<file path="config.mk">
export PLATFORM = ihp-sg13g2
export DESIGN_NAME = alu_pipe
export DESIGN_NICKNAME = d
export VERILOG_FILES = /design/src/rtl/alu_pipe_pkg.sv /design/src/rtl/alu_pipe_comb.sv /design/src/rtl/alu_pipe.sv
export SDC_FILE = /design/constraint.sdc
export NUM_CORES = 1
export LEC_CHECK = 0
export BUFFER_PORTS_ARGS = -buffer_cell sg13g2_buf_2
export CORE_UTILIZATION = 64
export CTS_BUF_LIST = sg13g2_buf_2
export CTS_CLUSTER_SIZE = 8
export DETAILED_ROUTE_END_ITERATION = 12
export MAX_ROUTING_LAYER = Metal4
export PLACE_DENSITY = 0.87
export SLEW_MARGIN = 20
export SYNTH_ARGS = -nofsm -noshare
export SYNTH_HDL_FRONTEND = slang
export SYNTH_SLANG_ARGS = --single-unit
</file>
<file path="constraint.sdc">
create_clock -name clk -period 2.7 [get_ports clk]
set_input_delay 0.135 -clock clk [delete_from_list [all_inputs] [get_ports clk]]
set_output_delay 0.135 -clock clk [all_outputs]
set_load 0.01 [all_outputs]
</file>
<file path="src/rtl/alu_pipe_pkg.sv">
// ============================================================================
// Module   : alu_pipe_pkg
// Summary  : Op-code encodings, FSM state type and decode helper for alu_pipe.
// Revision : 1.0  initial release
// ============================================================================
`default_nettype none

package alu_pipe_pkg;

    // Group select, alu_code[4:3]
    localparam logic [1:0] GRP_ARITH = 2'b00;
    localparam logic [1:0] GRP_LOGIC = 2'b01;
    localparam logic [1:0] GRP_SHIFT = 2'b10;
    localparam logic [1:0] GRP_SET   = 2'b11;

    // Arithmetic sub-ops (1xx passes a)
    localparam logic [2:0] OP_ADD = 3'b000;
    localparam logic [2:0] OP_SUB = 3'b001;
    localparam logic [2:0] OP_INC = 3'b010;
    localparam logic [2:0] OP_DEC = 3'b011;

    // Logic sub-ops
    localparam logic [2:0] OP_AND   = 3'b000;
    localparam logic [2:0] OP_OR    = 3'b001;
    localparam logic [2:0] OP_XOR   = 3'b010;
    localparam logic [2:0] OP_NOTA  = 3'b011;
    localparam logic [2:0] OP_NAND  = 3'b100;
    localparam logic [2:0] OP_NOR   = 3'b101;
    localparam logic [2:0] OP_XNOR  = 3'b110;
    localparam logic [2:0] OP_PASSB = 3'b111;

    // Shift sub-ops (101..111 pass a)
    localparam logic [2:0] OP_SLL = 3'b000;
    localparam logic [2:0] OP_SRL = 3'b001;
    localparam logic [2:0] OP_SRA = 3'b010;
    localparam logic [2:0] OP_ROL = 3'b011;
    localparam logic [2:0] OP_ROR = 3'b100;

    // Set-condition sub-ops
    localparam logic [2:0] OP_EQ  = 3'b000;
    localparam logic [2:0] OP_NE  = 3'b001;
    localparam logic [2:0] OP_LTS = 3'b010;
    localparam logic [2:0] OP_LES = 3'b011;
    localparam logic [2:0] OP_LTU = 3'b100;
    localparam logic [2:0] OP_LEU = 3'b101;
    localparam logic [2:0] OP_GTS = 3'b110;
    localparam logic [2:0] OP_GES = 3'b111;

    typedef enum logic [1:0] {
        IDLE  = 2'd0,
        SHIFT = 2'd1,
        HOLD  = 2'd2
    } state_t;

    // True for the five real shift/rotate ops; the pass-a codes stay single-cycle.
    function automatic logic is_iter_shift(input logic [4:0] code);
        return (code[4:3] == GRP_SHIFT) && (code[2:0] <= OP_ROR);
    endfunction

endpackage

`default_nettype wire

</file>
<file path="src/rtl/alu_pipe_comb.sv">
// ============================================================================
// Module   : alu_pipe_comb
// Summary  : Single-cycle result path: arith, logic, set-condition, pass/n=0 shift.
// Revision : 1.0  initial release
// ============================================================================
`default_nettype none

module alu_pipe_comb
    import alu_pipe_pkg::*;
#(
    parameter int WIDTH = 16
) (
    input  logic [WIDTH-1:0] a,
    input  logic [WIDTH-1:0] b,
    input  logic [4:0]       alu_code,
    output logic [WIDTH-1:0] result,
    output logic             overflow
);

    localparam int              MSB   = WIDTH - 1;
    localparam logic [WIDTH-1:0] C_ONE = WIDTH'(1);

    logic [1:0]       w_grp;
    logic [2:0]       w_sub;
    logic [WIDTH-1:0] w_opnd;
    logic             w_is_sub;
    logic [WIDTH:0]   w_ext;
    logic [WIDTH-1:0] w_arith;
    logic             w_sovf;
    logic             w_eq;
    logic             w_lts;
    logic             w_ltu;
    logic             w_cond;

    assign w_grp = alu_code[4:3];
    assign w_sub = alu_code[2:0];
    assign w_eq  = (a == b);
    assign w_lts = ($signed(a) < $signed(b));
    assign w_ltu = (a < b);

    // Bit WIDTH of the extended sum is the carry for add and the borrow for sub.
    always_comb begin
        w_opnd   = ((w_sub == OP_ADD) || (w_sub == OP_SUB)) ? b : C_ONE;
        w_is_sub = (w_sub == OP_SUB) || (w_sub == OP_DEC);
        if (w_is_sub) begin
            w_ext = {1'b0, a} - {1'b0, w_opnd};
        end else begin
            w_ext = {1'b0, a} + {1'b0, w_opnd};
        end
        w_arith = w_ext[WIDTH-1:0];
        if (w_is_sub) begin
            w_sovf = (a[MSB] != w_opnd[MSB]) && (w_arith[MSB] != a[MSB]);
        end else begin
            w_sovf = (a[MSB] == w_opnd[MSB]) && (w_arith[MSB] != a[MSB]);
        end
    end

    always_comb begin
        w_cond = 1'b0;
        case (w_sub)
            OP_EQ:   w_cond = w_eq;
            OP_NE:   w_cond = !w_eq;
            OP_LTS:  w_cond = w_lts;
            OP_LES:  w_cond = w_lts || w_eq;
            OP_LTU:  w_cond = w_ltu;
            OP_LEU:  w_cond = w_ltu || w_eq;
            OP_GTS:  w_cond = !(w_lts || w_eq);
            OP_GES:  w_cond = !w_lts;
            default: w_cond = 1'b0;
        endcase
    end

    always_comb begin
        result   = '0;
        overflow = 1'b0;
        case (w_grp)
            GRP_ARITH: begin
                if (w_sub[2]) begin
                    result = a;
                end else begin
                    result   = w_arith;
                    overflow = w_sovf | w_ext[WIDTH];
                end
            end
            GRP_LOGIC: begin
                case (w_sub)
                    OP_AND:   result = a & b;
                    OP_OR:    result = a | b;
                    OP_XOR:   result = a ^ b;
                    OP_NOTA:  result = ~a;
                    OP_NAND:  result = ~(a & b);
                    OP_NOR:   result = ~(a | b);
                    OP_XNOR:  result = ~(a ^ b);
                    default:  result = b;
                endcase
            end
            GRP_SHIFT: result = a;
            default:   result = {{(WIDTH-1){1'b0}}, w_cond};
        endcase
    end

endmodule

`default_nettype wire

</file>
<file path="src/rtl/alu_pipe.sv">
// ============================================================================
// Module   : alu_pipe
// Summary  : Handshaked ALU with iterative 1-bit/cycle shifter and registered
//            output. Define ALU_PIPE_STICKY_EN to add ovf_sticky/clr_sticky.
// Revision : 1.0  initial release
// ============================================================================
`default_nettype none

module alu_pipe
    import alu_pipe_pkg::*;
#(
    parameter int WIDTH = 16,
    parameter int SHW   = $clog2(WIDTH)
) (
    input  logic             clk,
    input  logic             rst,
    input  logic             in_valid,
    output logic             in_ready,
    input  logic [WIDTH-1:0] a,
    input  logic [WIDTH-1:0] b,
    input  logic [4:0]       alu_code,
    output logic             out_valid,
    input  logic             out_ready,
    output logic [WIDTH-1:0] c,
    output logic             overflow
`ifdef ALU_PIPE_STICKY_EN
    ,
    output logic             ovf_sticky,
    input  logic             clr_sticky
`endif
);

    localparam logic [SHW-1:0] C_CNT_ONE = SHW'(1);

    state_t           state_q, state_d;
    logic [WIDTH-1:0] work_q, work_d;
    logic [2:0]       op_q, op_d;
    logic [SHW-1:0]   count_q, count_d;
    logic             acc_ovf_q, acc_ovf_d;
    logic [WIDTH-1:0] c_q, c_d;
    logic             overflow_q, overflow_d;
    logic             out_valid_q, out_valid_d;

    logic             w_in_ready;
    logic             w_accept;
    logic             w_pop;
    logic             w_start_shift;
    logic             w_load;
    logic [SHW-1:0]   w_amt;
    logic [WIDTH-1:0] w_comb_c;
    logic             w_comb_ovf;
    logic [WIDTH-1:0] w_shifted;
    logic             w_out_bit;

    alu_pipe_comb #(
        .WIDTH (WIDTH)
    ) u_comb (
        .a        (a),
        .b        (b),
        .alu_code (alu_code),
        .result   (w_comb_c),
        .overflow (w_comb_ovf)
    );

    assign w_amt         = b[SHW-1:0];
    assign w_start_shift = is_iter_shift(alu_code) && (w_amt != '0);
    assign w_accept      = in_valid & w_in_ready;
    assign w_pop         = out_valid_q & out_ready;

    // State register
    always_ff @(posedge clk or posedge rst) begin
        if (rst) begin
            state_q <= IDLE;
        end else begin
            state_q <= state_d;
        end
    end

    // Next-state logic
    always_comb begin
        state_d = state_q;
        case (state_q)
            IDLE:    if (w_accept && w_start_shift) state_d = SHIFT;
            SHIFT:   if (count_q == C_CNT_ONE)      state_d = HOLD;
            HOLD:    if (w_pop) state_d = (w_accept && w_start_shift) ? SHIFT : IDLE;
            default: state_d = IDLE;
        endcase
    end

    // Output logic: in_ready never looks at in_valid.
    always_comb begin
        w_in_ready = 1'b0;
        case (state_q)
            IDLE:    w_in_ready = !out_valid_q | out_ready;
            HOLD:    w_in_ready = out_ready;
            default: w_in_ready = 1'b0;
        endcase
    end

    // One-bit step of the working register; w_out_bit is what sll pushes out.
    always_comb begin
        w_shifted = work_q;
        w_out_bit = 1'b0;
        case (op_q)
            OP_SLL: begin
                w_shifted = {work_q[WIDTH-2:0], 1'b0};
                w_out_bit = work_q[WIDTH-1];
            end
            OP_SRL:  w_shifted = {1'b0, work_q[WIDTH-1:1]};
            OP_SRA:  w_shifted = {work_q[WIDTH-1], work_q[WIDTH-1:1]};
            OP_ROL:  w_shifted = {work_q[WIDTH-2:0], work_q[WIDTH-1]};
            OP_ROR:  w_shifted = {work_q[0], work_q[WIDTH-1:1]};
            default: w_shifted = work_q;
        endcase
    end

    always_comb begin
        work_d     = work_q;
        op_d       = op_q;
        count_d    = count_q;
        acc_ovf_d  = acc_ovf_q;
        c_d        = c_q;
        overflow_d = overflow_q;
        w_load     = 1'b0;

        if (w_accept) begin
            if (w_start_shift) begin
                work_d    = a;
                op_d      = alu_code[2:0];
                count_d   = w_amt;
                acc_ovf_d = 1'b0;
            end else begin
                c_d        = w_comb_c;
                overflow_d = w_comb_ovf;
                w_load     = 1'b1;
            end
        end

        // Accept is impossible in SHIFT, so this never competes with the load above.
        if (state_q == SHIFT) begin
            work_d    = w_shifted;
            count_d   = count_q - C_CNT_ONE;
            acc_ovf_d = acc_ovf_q | w_out_bit;
            if (count_q == C_CNT_ONE) begin
                c_d        = w_shifted;
                overflow_d = acc_ovf_q | w_out_bit;
                w_load     = 1'b1;
            end
        end

        out_valid_d = w_load | (out_valid_q & ~w_pop);
    end

    always_ff @(posedge clk or posedge rst) begin
        if (rst) begin
            work_q      <= '0;
            op_q        <= '0;
            count_q     <= '0;
            acc_ovf_q   <= 1'b0;
            c_q         <= '0;
            overflow_q  <= 1'b0;
            out_valid_q <= 1'b0;
        end else begin
            work_q      <= work_d;
            op_q        <= op_d;
            count_q     <= count_d;
            acc_ovf_q   <= acc_ovf_d;
            c_q         <= c_d;
            overflow_q  <= overflow_d;
            out_valid_q <= out_valid_d;
        end
    end

    assign in_ready  = w_in_ready;
    assign out_valid = out_valid_q;
    assign c         = c_q;
    assign overflow  = overflow_q;

`ifdef ALU_PIPE_STICKY_EN
    logic ovf_sticky_q, ovf_sticky_d;

    // Set has priority over clear.
    always_comb begin
        ovf_sticky_d = ovf_sticky_q;
        if (clr_sticky) ovf_sticky_d = 1'b0;
        if (w_load && overflow_d) ovf_sticky_d = 1'b1;
    end

    always_ff @(posedge clk or posedge rst) begin
        if (rst) begin
            ovf_sticky_q <= 1'b0;
        end else begin
            ovf_sticky_q <= ovf_sticky_d;
        end
    end

    assign ovf_sticky = ovf_sticky_q;
`endif

endmodule

`default_nettype wire

</file>
==> results.py, run 1 <==
metrics = {
    "layout": {
        "drive_gt1_share_pct": 7.46,
        "final_core_util_pct": 70.7,
        "synthToLayoutAreaGrowth_pct": 6.46,
        "nFillCells": 864,
        "antennaDiodeCount": 0,
        "design_area_sq_um": 11300,
        "final_nets": 1084,
    },
    "synthesis": {
        "yosysSeqAreaShare_pct": 20.3,
        "synth_area_per_cell_sq_um": 11.0,
        "synthTopCellsByArea": "dfrbpq_1, o21ai_1, a21oi_1, nor2_1, buf_1",
        "synth.ff_latch_count": 44,
        "ys_types": 33,
        "netlist_instances": 963,
        "synthFlopType": "dfrbpq_1",
        "syn-num-nets": 1004,
        "synth_warnings": 1,
        "synth_top_area_share_pct": 20.3,
        "synth_area_sq_um": 10600,
        "yosysTopAreaCell": "dfrbpq_1",
    },
    "sta": {
        "rsz0062_at_grt": "no",
        "skew_ns": 0.0104,
        "final_max_slew_viol_count": 0,
        "hold_violations": 0,
        "relSlewSlack_pct": 82.8,
        "setup_tns_ns": 0,
        "fanout_violations": 0,
        "setup_violations": 0,
        "worstMarginPinSlew_ns": 0.431,
        "period_minus_slack_ns": 2.39,
        "period_share_pct": 88.6,
        "fmax_mhz": 418,
    },
    "floorplan": {
        "die_area_sq_um": 26800,
        "die_y_um": 164,
        "ios": 60,
        "initial_core_util_pct": 66.4,
        "rows": 33,
        "fp.dieW_um": 164,
        "core_sq_um": 16000,
        "tapCellCount": 0,
    },
    "cts": {
        "cts_tree": "built",
        "postCtsSetupBuffers": 0,
        "clockBufferDepth": 2,
        "cts-root-buf": "buf_2",
        "ctsResizeCount": 0,
        "hold_buffers": 0,
        "path_clk_slew_ns": 0.07,
        "clkSinkCount": 44,
        "cts_max_level": 3,
        "tritoncts.num_buffers": 9,
        "insertion_delay_ns": 0.27,
    },
    "place": {
        "dpl.hpwl_um": 21000,
        "port_buffers": 59,
        "dpl_cell_area_sq_um": 11200,
        "place_congestion": 0.625,
    },
    "pwr": {
        "power_frac_seq_pct": 48.1,
        "power_frac_comb_pct": 44.8,
        "p_sw_share_pct": 36.7,
        "p_per_area_nw_per_um2": 261,
        "intPower_mw": 1.87,
        "clockPowerShare_pct": 7.1,
        "p_leak_nw": 336,
        "switchingPower_mw": 1.08,
        "peakVddDrop_mv": 9.17,
    },
    "grt": {
        "grt_usage_pct": 18.0,
        "grt_antenna_before_repair": 0,
        "grt_pass1_vias": 6812,
        "grt_pass1_wl_um": 41500,
        "grt_overflow": 0,
        "grt_max_degree": 9,
    },
    "critical_path": {
        "required_ns": 2.85,
        "critPathLaunchType": "primary input",
        "cpMaxStageDelayCell": "a221oi_1",
        "crit_type": "primary input to register",
        "crit_family": "compound AO/OA/AOI/OAI gates",
        "cpMostUsedCell": "nand4_1",
        "cp.arrival_ns": 2.55,
        "path_cells": "buf_2 > buf_1 > nor2_1 > o21ai_1 > a21oi_1 > a22oi_1 > nand4_1 > nand4_1 > a21o_1 > a22oi_1 > nor2_1 > a221oi_1 > nand3b_1 > nand4_1 > or4_1 > nand3_1",
        "slowest_delay_ns": 0.33,
        "path_max_fanout": 7,
        "crit_buf_inv": 2,
        "worstSetupEndpointType": "register",
    },
    "status": {
        "status": "complete, no violations",
    },
    "route": {
        "wire_per_inst_um": 24.4,
        "vias_per_cell": 7.04,
        "postRouteAntennaNets": 0,
        "dr.pass1.iters": 4,
        "first_iter_violations": 642,
        "post-route-drc-count": 0,
        "wirelength_um": 25500,
        "num_vias": 7359,
    },
    "run": {
        "drv_cap": 0,
    },
    "min_path": {
        "hold_class": "primary input to register",
    },
}
==> synthesized netlist by cell type (4+ instances only) <==
library cell,n
a21o_1,13
a21oi_1,107
a221oi_1,29
a22oi_1,40
and2_1,17
and3_1,4
buf_1,87
buf_2,10
dfrbpq_1,44
inv_1,50
mux2_1,7
nand2_1,86
nand2b_1,17
nand3_1,41
nand3b_1,18
nand4_1,12
nor2_1,89
nor2b_1,17
nor3_1,42
nor4_1,15
o21ai_1,142
or2_1,19
or3_1,8
or4_1,5
xnor2_1,23
xor2_1,11
==> placed cells by master (no fill, tap or decap), drive strengths merged, types with 4 or more instances in the layout <==
cell and instances:
a21o 13, a21oi 108, a221oi 29, a22oi 40, and2 17, and3 4, buf 176, dfrbpq 44
inv 54, mux2 7, nand2 86, nand2b 17, nand3 41, nand3b 18, nand4 12, nor2 91
nor2b 17, nor3 43, nor4 17, o21ai 142, or2 19, or3 8, or4 5, xnor2 23
xor2 11
==> power by group through the flow <==
stage / Combinational, mW / Clock (mW) / Sequential, mW
after detailed placement: 1.29 / 0 / 1.43
final: 1.32 / 0.210 / 1.42
after global placement: 1.26 / 0 / 1.43
after floorplan: 0.904 / 0 / 1.41
after global routing: 1.46 / 0.232 / 1.44
after CTS: 1.30 / 0.209 / 1.42
==> metal layers <==
metal	vias up	global-route usage, %	wire, um	part of all wire [%]
Metal4	0	0.512	2010	7.9
Metal2	3333	32.7	12000	47
Metal1	3591	-	-	-
Metal5	-	-	0	0
Metal3	435	20.2	11500	45
==> sequential cells by signal, indices dropped and copies added, names as in the netlist <==
name       flops
work_q        16
count_q        4
state_q        2
c             16
acc_ovf_q      1
op_q           3
out_valid      1
overflow       1
==> logic make-up after synthesis <==
kind of cell / Yosys count / synth area share, %
AOI/OAI and AO/OA: 332 / 31.0
xor gates and xnor gates: 34 / 4.65
buffers and inverters: 149 / 9.72
DFF: 44 / 20.3
muxes: 7 / 1.20
and+or+nand+nor: 397 / 33.1
==> area by class of cell <==
class | instances | area, sq um | area share, %
Timing Repair Buffer | 168 | 1340 | 11.9
Sequential cell | 44 | 2160 | 19.1
Clock buffer | 9 | 81.6 | 0.722
Clock inverter | 4 | 21.8 | 0.193
Inverter | 50 | 272 | 2.41
Multi-Input combinational cell | 770 | 7430 | 65.7
==> worst register-to-register path, stage by stage (launching register included) <==
cell      delay [ns]
dfrbpq_1        0.22
inv_1           0.06
nor4_1          0.39
and2_1          0.23
buf_1           0.22
nor2_1          0.18
a22oi_1         0.16
nand2_1         0.08
o21ai_1         0.08
==> worst paths after layout <==
path / start / end / slack [ns] / cells past startpoint
hold / removal: a[5] / work_q[5]$_DFFE_PP0P_ / 0.13 / 3
min in group asynchronous: rst / overflow$_DFF_PP0_ / 0.22 / 2
hold reg to reg: acc_ovf_q$_DFFE_PP0P_ / acc_ovf_q$_DFFE_PP0P_ / 0.31 / 2
max in group asynchronous: rst / count_q[0]$_DFFE_PP0P_ / 1.77 / 5
setup / recovery: alu_code[1] / c[15]$_DFF_PP0_ / 0.31 / 16
setup reg to reg: count_q[0]$_DFFE_PP0P_ / c[14]$_DFF_PP0_ / 0.95 / 8
==> through the flow <==
| step | std cells | worst slack [ns] | hold WS [ns] | power, mW |
|---|---|---|---|---|
| 6_report | 1045 | 0.307 | 0.134 | 2.95 |
| 5_1_grt | 1045 | 0.0594 | 0.121 | 3.14 |
| 4_1_cts | 1044 | 0.396 | 0.00928 | 2.92 |
| 3_5_place_dp | 1031 | 0.117 | 0.287 | 2.72 |
| 3_3_place_gp | 1031 | 0.175 | 0.284 | 2.69 |
| 2_1_floorplan | 963 | 0.454 | 0.217 | 2.32 |
Power figures use the tool's default switching activity.
==> run 2: changes to the inputs <==
--- a/config.mk
+++ b/config.mk
@@ -8,10 +8,11 @@
 export BUFFER_PORTS_ARGS = -buffer_cell sg13g2_buf_2
 export CORE_UTILIZATION = 64
 export CTS_BUF_LIST = sg13g2_buf_2
-export CTS_CLUSTER_SIZE = 8
+export CTS_CLUSTER_SIZE = 6
 export DETAILED_ROUTE_END_ITERATION = 12
 export MAX_ROUTING_LAYER = Metal4
 export PLACE_DENSITY = 0.87
+export RECOVER_POWER = 50
 export SLEW_MARGIN = 20
 export SYNTH_ARGS = -nofsm -noshare
 export SYNTH_HDL_FRONTEND = slang
==> constraint.sdc (replaced) <==
create_clock -name clk -period 2.55 [get_ports clk]
set_input_delay 0.1275 -clock clk [delete_from_list [all_inputs] [get_ports clk]]
set_output_delay 0.1275 -clock clk [all_outputs]
set_load 0.01 [all_outputs]
==> run 2 against run 1 <==
- wire length grew 1.4%
- combinational power is 4% higher
- die area did not move
- worst hold slack improved by 0.0097 ns
- largest cell class unchanged
- cell count increased by 1.1%
==> results.py, run 2 (synthesis gave the netlist of run 1 again) <==
metrics = {
    "route": {
        "postRouteAntennaNets": 0,
        "first_iter_violations": 607,
        "post-route-drc-count": 0,
        "wirelength_um": 25900,
        "metal4WireLength_um": 2170,
        "wl_metal2_um": 12000,
        "num_vias": 7348,
        "dr.pass1.iters": 5,
        "vias_per_cell": 6.95,
        "wire_per_inst_um": 24.5,
        "metal3_wirelength_um": 11700,
    },
    "pwr": {
        "p_per_area_nw_per_um2": 272,
        "fin_total_pwr_mw": 3.09,
        "peakVddDrop_mv": 5.95,
        "p_leak_nw": 332,
    },
    "cts": {
        "clkSinkCount": 44,
        "tritoncts.num_buffers": 9,
        "cts-root-buf": "buf_2",
        "clockBufferDepth": 2,
        "cts_tree": "built",
        "path_clk_slew_ns": 0.06,
        "ctsResizeCount": 0,
        "insertion_delay_ns": 0.26,
        "cts_max_level": 3,
    },
    "place": {
        "dpl_cell_area_sq_um": 11300,
        "place_congestion": 0.670,
        "dpl.hpwl_um": 21400,
        "place_inst": 1043,
        "port_buffers": 59,
    },
    "sta": {
        "fmax_mhz": 426,
        "fanout_violations": 0,
        "skew_ns": 0.0103,
        "rsz0062_at_grt": "no",
        "final_max_slew_viol_count": 0,
        "period_share_pct": 92.1,
        "hold_violations": 0,
        "relSlewSlack_pct": 83.1,
        "whs_ns": 0.144,
        "setup_violations": 0,
        "period_minus_slack_ns": 2.35,
        "worstMarginPinSlew_ns": 0.423,
        "setup_tns_ns": 0,
    },
    "status": {
        "status": "complete, no violations",
    },
    "critical_path": {
        "timing.rr.end": "c[3]$_DFF_PP0_",
        "path_max_fanout": 8,
        "critPathLaunchType": "primary input",
        "required_ns": 2.69,
        "endpoint": "c[15]$_DFF_PP0_",
        "crit_type": "primary input to register",
        "cp.arrival_ns": 2.48,
        "r2r_cells": 9,
        "slowest_delay_ns": 0.35,
        "path_cells": "buf_2 > or4_1 > nor4_1 > a21o_1 > a221oi_1 > nand4_1 > nand4_1 > a21o_1 > a22oi_1 > nor2_1 > a221oi_1 > nand3b_1 > nand4_1 > or4_1 > nand3_1",
        "reg2reg_setup_slack_ns": 0.96,
        "critPathLaunch": "b[2]",
        "cpMaxStageDelayCell": "a221oi_1",
        "worstSetupEndpointType": "register",
        "cpMostUsedCell": "nand4_1",
        "timing.rr.start": "state_q[1]$_DFFE_PP0P_",
    },
    "layout": {
        "drive_gt1_share_pct": 6.05,
        "synthToLayoutAreaGrowth_pct": 7.09,
        "antennaDiodeCount": 0,
        "multi_input_area_sq_um": 7430,
        "nFillCells": 860,
        "final_nets": 1096,
        "final_common_cell": "o21ai_1",
        "mostFrequentLayoutCells": "o21ai_1, buf_1, a21oi_1",
        "design_area_sq_um": 11400,
        "seq_area_sq_um": 2160,
        "fin_cells": 1057,
    },
    "grt": {
        "grt_usage_pct": 18.0,
        "grt_overflow": 0,
        "grt_max_degree": 9,
        "grt_pass1_vias": 6832,
        "grt_antenna_before_repair": 0,
        "grt_pass1_wl_um": 41400,
    },
    "min_path": {
        "hold_class": "primary input to register",
    },
    "floorplan": {
        "core_sq_um": 16000,
        "initial_core_util_pct": 66.4,
        "die_area_sq_um": 26800,
        "tapCellCount": 0,
        "ios": 60,
        "fp.dieW_um": 164,
        "rows": 33,
        "die_y_um": 164,
    },
    "run": {
        "drv_cap": 0,
    },
}
## run 2: cell types whose count changed in the layout (fill, tap and decap cells not counted), sizes merged
cell,delta
buf,+12
## run 2: final cells by class
type / count / share of cell area (%)
multi-input combinational: 770 / 65.3
sequential: 44 / 19.0
timing repair buffer: 180 / 12.4
inverter: 50 / 2.39
clock buffer: 9 / 0.718
clock inverter: 4 / 0.191
## run 2: repair_timing
item / 4_1_cts / 5_1_grt
setup endpoints to repair: 0 / 0
setup buffers: 0 / 0
hold endpoints to repair: 0 / 1
hold buffers: 0 / 1
## run 2: per-stage QoR
stage | utilization, % | setup slack [ns]
global placement | 70.6 | 0.0953
detailed placement | 70.6 | 0.0382
CTS | 71.2 | 0.305
finish | 71.1 | 0.202
floorplan | - | 0.311
global route | 71.1 | 0.00144
## run 2: worst min-delay path by stage
| stage | start | endpoint | slack, ns | cells past startpoint |
|---|---|---|---|---|
| 2_1_floorplan | out_ready | out_valid$_DFF_PP0_ | 0.21 | 1 |
| 3_3_place_gp | acc_ovf_q$_DFFE_PP0P_ | acc_ovf_q$_DFFE_PP0P_ | 0.27 | 2 |
| 3_5_place_dp | acc_ovf_q$_DFFE_PP0P_ | acc_ovf_q$_DFFE_PP0P_ | 0.28 | 2 |
| 4_1_cts | out_ready | out_valid$_DFF_PP0_ | 0.006 | 2 |
| 5_1_grt | a[1] | work_q[1]$_DFFE_PP0P_ | 0.12 | 3 |
| 6_report | a[5] | work_q[5]$_DFFE_PP0P_ | 0.14 | 3 |
## run 2: report_power, final
part / switching, mW / total, mW / internal [mW]
registers: 0.147 / 1.50 / 1.35
logic: 0.848 / 1.37 / 0.525
clock network: 0.140 / 0.214 / 0.0744
## run 2: worst max-delay path: cells and delay by family
kind                   cells  cell delay (ns)
and+or+nand+nor            9             1.42
buffers and inverters      1             0.09
AOI/OAI and AO/OA          5             0.86
## run 2: layer usage
metal / up-vias / global-route usage (%) / share of wire, %
Metal2: 3317 / 32.3 / 47
Metal5: - / - / 0
Metal1: 3620 / - / -
Metal3: 411 / 20.6 / 45
Metal4: 0 / 0.461 / 8.4
==> run 3: changes to the inputs <==
--- a/config.mk
+++ b/config.mk
@@ -12,7 +12,6 @@
 export DETAILED_ROUTE_END_ITERATION = 12
 export MAX_ROUTING_LAYER = Metal4
 export PLACE_DENSITY = 0.87
-export RECOVER_POWER = 50
 export SLEW_MARGIN = 20
 export SYNTH_ARGS = -nofsm -noshare
 export SYNTH_HDL_FRONTEND = slang
==> run 3 against run 2 <==
- combinational power about the same
- sequential power about the same
- utilization increased by 0.20 points
- clock power about the same
- critical path type unchanged
- clock-buffer cell count unchanged
- largest cell class unchanged
- register-to-register slack improved by 0.02 ns
- non-clock buffer count unchanged
==> results.py, run 3 (synthesis gave the netlist of run 1 again) <==
metrics = {
    "status": {
        "status": "complete, no violations",
    },
    "min_path": {
        "hold_class": "primary input to register",
    },
    "place": {
        "port_buffers": 59,
        "dpl.hpwl_um": 21400,
        "place_inst": 1043,
        "place_congestion": 0.670,
        "dpl_cell_area_sq_um": 11300,
        "dp_slack_ns": 0.0382,
    },
    "sta": {
        "fmax_mhz": 426,
        "hold_violations": 0,
        "fanout_violations": 0,
        "setup_tns_ns": 0,
        "setup_violations": 0,
        "rsz0062_at_grt": "no",
        "setup_ws_ns": 0.205,
        "skew_ns": 0.0141,
        "period_minus_slack_ns": 2.34,
        "final_max_slew_viol_count": 0,
        "worstMarginPinSlew_ns": 0.384,
        "period_share_pct": 92.0,
        "relSlewSlack_pct": 84.7,
        "whs_ns": 0.144,
    },
    "layout": {
        "synthToLayoutAreaGrowth_pct": 7.40,
        "design_area_sq_um": 11400,
        "final_common_cell": "o21ai_1",
        "mostFrequentLayoutCells": "o21ai_1, buf_1, a21oi_1",
        "fin_cells": 1057,
        "final_nets": 1096,
        "nFillCells": 849,
        "antennaDiodeCount": 0,
        "drive_gt1_share_pct": 7.76,
    },
    "floorplan": {
        "die_y_um": 164,
        "die_area_sq_um": 26800,
        "rows": 33,
        "fp.dieW_um": 164,
        "ios": 60,
        "initial_core_util_pct": 66.4,
        "core_sq_um": 16000,
        "tapCellCount": 0,
    },
    "grt": {
        "grt_overflow": 0,
        "grt_pass1_vias": 6832,
        "grt_max_degree": 9,
        "grt_usage_pct": 18.0,
        "grt_pass1_wl_um": 41400,
        "grt_antenna_before_repair": 0,
    },
    "critical_path": {
        "cp.arrival_ns": 2.48,
        "required_ns": 2.69,
        "worstSetupEndpointType": "register",
        "path_max_fanout": 8,
        "crit_type": "primary input to register",
        "critPathLaunchType": "primary input",
    },
    "cts": {
        "insertion_delay_ns": 0.26,
        "tritoncts.num_buffers": 9,
        "cts_max_level": 3,
        "clockBufferDepth": 2,
        "clkSinkCount": 44,
        "postCtsSetupBuffers": 0,
        "cts_tree": "built",
        "cts-root-buf": "buf_2",
        "path_clk_slew_ns": 0.06,
    },
    "pwr": {
        "p_per_area_nw_per_um2": 273,
        "peakVddDrop_mv": 5.77,
        "p_leak_nw": 333,
    },
    "route": {
        "wire_per_inst_um": 24.4,
        "postRouteAntennaNets": 0,
        "dr.pass1.iters": 5,
        "post-route-drc-count": 0,
        "vias_per_cell": 6.93,
        "num_vias": 7320,
        "wirelength_um": 25800,
        "first_iter_violations": 576,
    },
    "run": {
        "drv_cap": 0,
    },
}
## run 3: cell types whose count changed in the layout (fill, tap and decap cells not counted)
cell,delta
buf_1,-18
buf_2,+18
## run 3: final cells by class
type / count / area [sq um] / area share, %
multi-input cells: 770 / 7430 / 65.2
clock inverters: 4 / 21.8 / 0.191
flip-flops and latches: 44 / 2160 / 18.9
repair buffers: 180 / 1440 / 12.6
clock buffers: 9 / 81.6 / 0.716
inverters: 50 / 272 / 2.39
## run 3: worst max-delay path: stages
cell	delay [ns]
buf_2	0.09
or4_1	0.31
nor4_1	0.22
a21o_1	0.13
a221oi_1	0.07
nand4_1	0.09
nand4_1	0.15
a21o_1	0.18
a22oi_1	0.12
nor2_1	0.07
a221oi_1	0.34
nand3b_1	0.15
nand4_1	0.17
or4_1	0.22
nand3_1	0.04
## run 3: metal layers
| layer | wire [um] | up-vias | track usage (%) |
|---|---|---|---|
| Metal5 | 0 | - | - |
| Metal2 | 12100 | 3317 | 32.3 |
| Metal3 | 11700 | 394 | 20.6 |
| Metal4 | 2040 | 0 | 0.461 |
| Metal1 | - | 3609 | - |
## run 3: power breakdown
part | switching (mW) | internal [mW]
logic | 0.849 | 0.551
clock network | 0.141 | 0.0744
registers | 0.150 | 1.35
## run 3: final timing paths
path / startpoint / end / depth (start not counted) / slack (ns)
max in group asynchronous: rst / count_q[2]$_DFFE_PP0P_ / 4 / 1.82
min in group asynchronous: rst / overflow$_DFF_PP0_ / 2 / 0.23
worst max register to register: state_q[1]$_DFFE_PP0P_ / c[3]$_DFF_PP0_ / 9 / 0.98
worst max-delay path: b[2] / c[15]$_DFF_PP0_ / 15 / 0.21
worst min register to register: acc_ovf_q$_DFFE_PP0P_ / acc_ovf_q$_DFFE_PP0P_ / 2 / 0.30
worst min-delay path: a[1] / work_q[1]$_DFFE_PP0P_ / 3 / 0.14
## run 3: per-stage QoR
step / power [mW] / utilization, %
final: 3.12 / 71.3
after global routing: 3.31 / 71.3
after CTS: 3.09 / 71.2
after detailed placement: 2.88 / 70.6
after global placement: 2.84 / 70.6
after floorplan: 2.45 / -
## run 3: repair_timing
action,CTS,global route
gates resized for setup,0,0
endpoints found under the hold margin,0,1
hold buffers,0,1
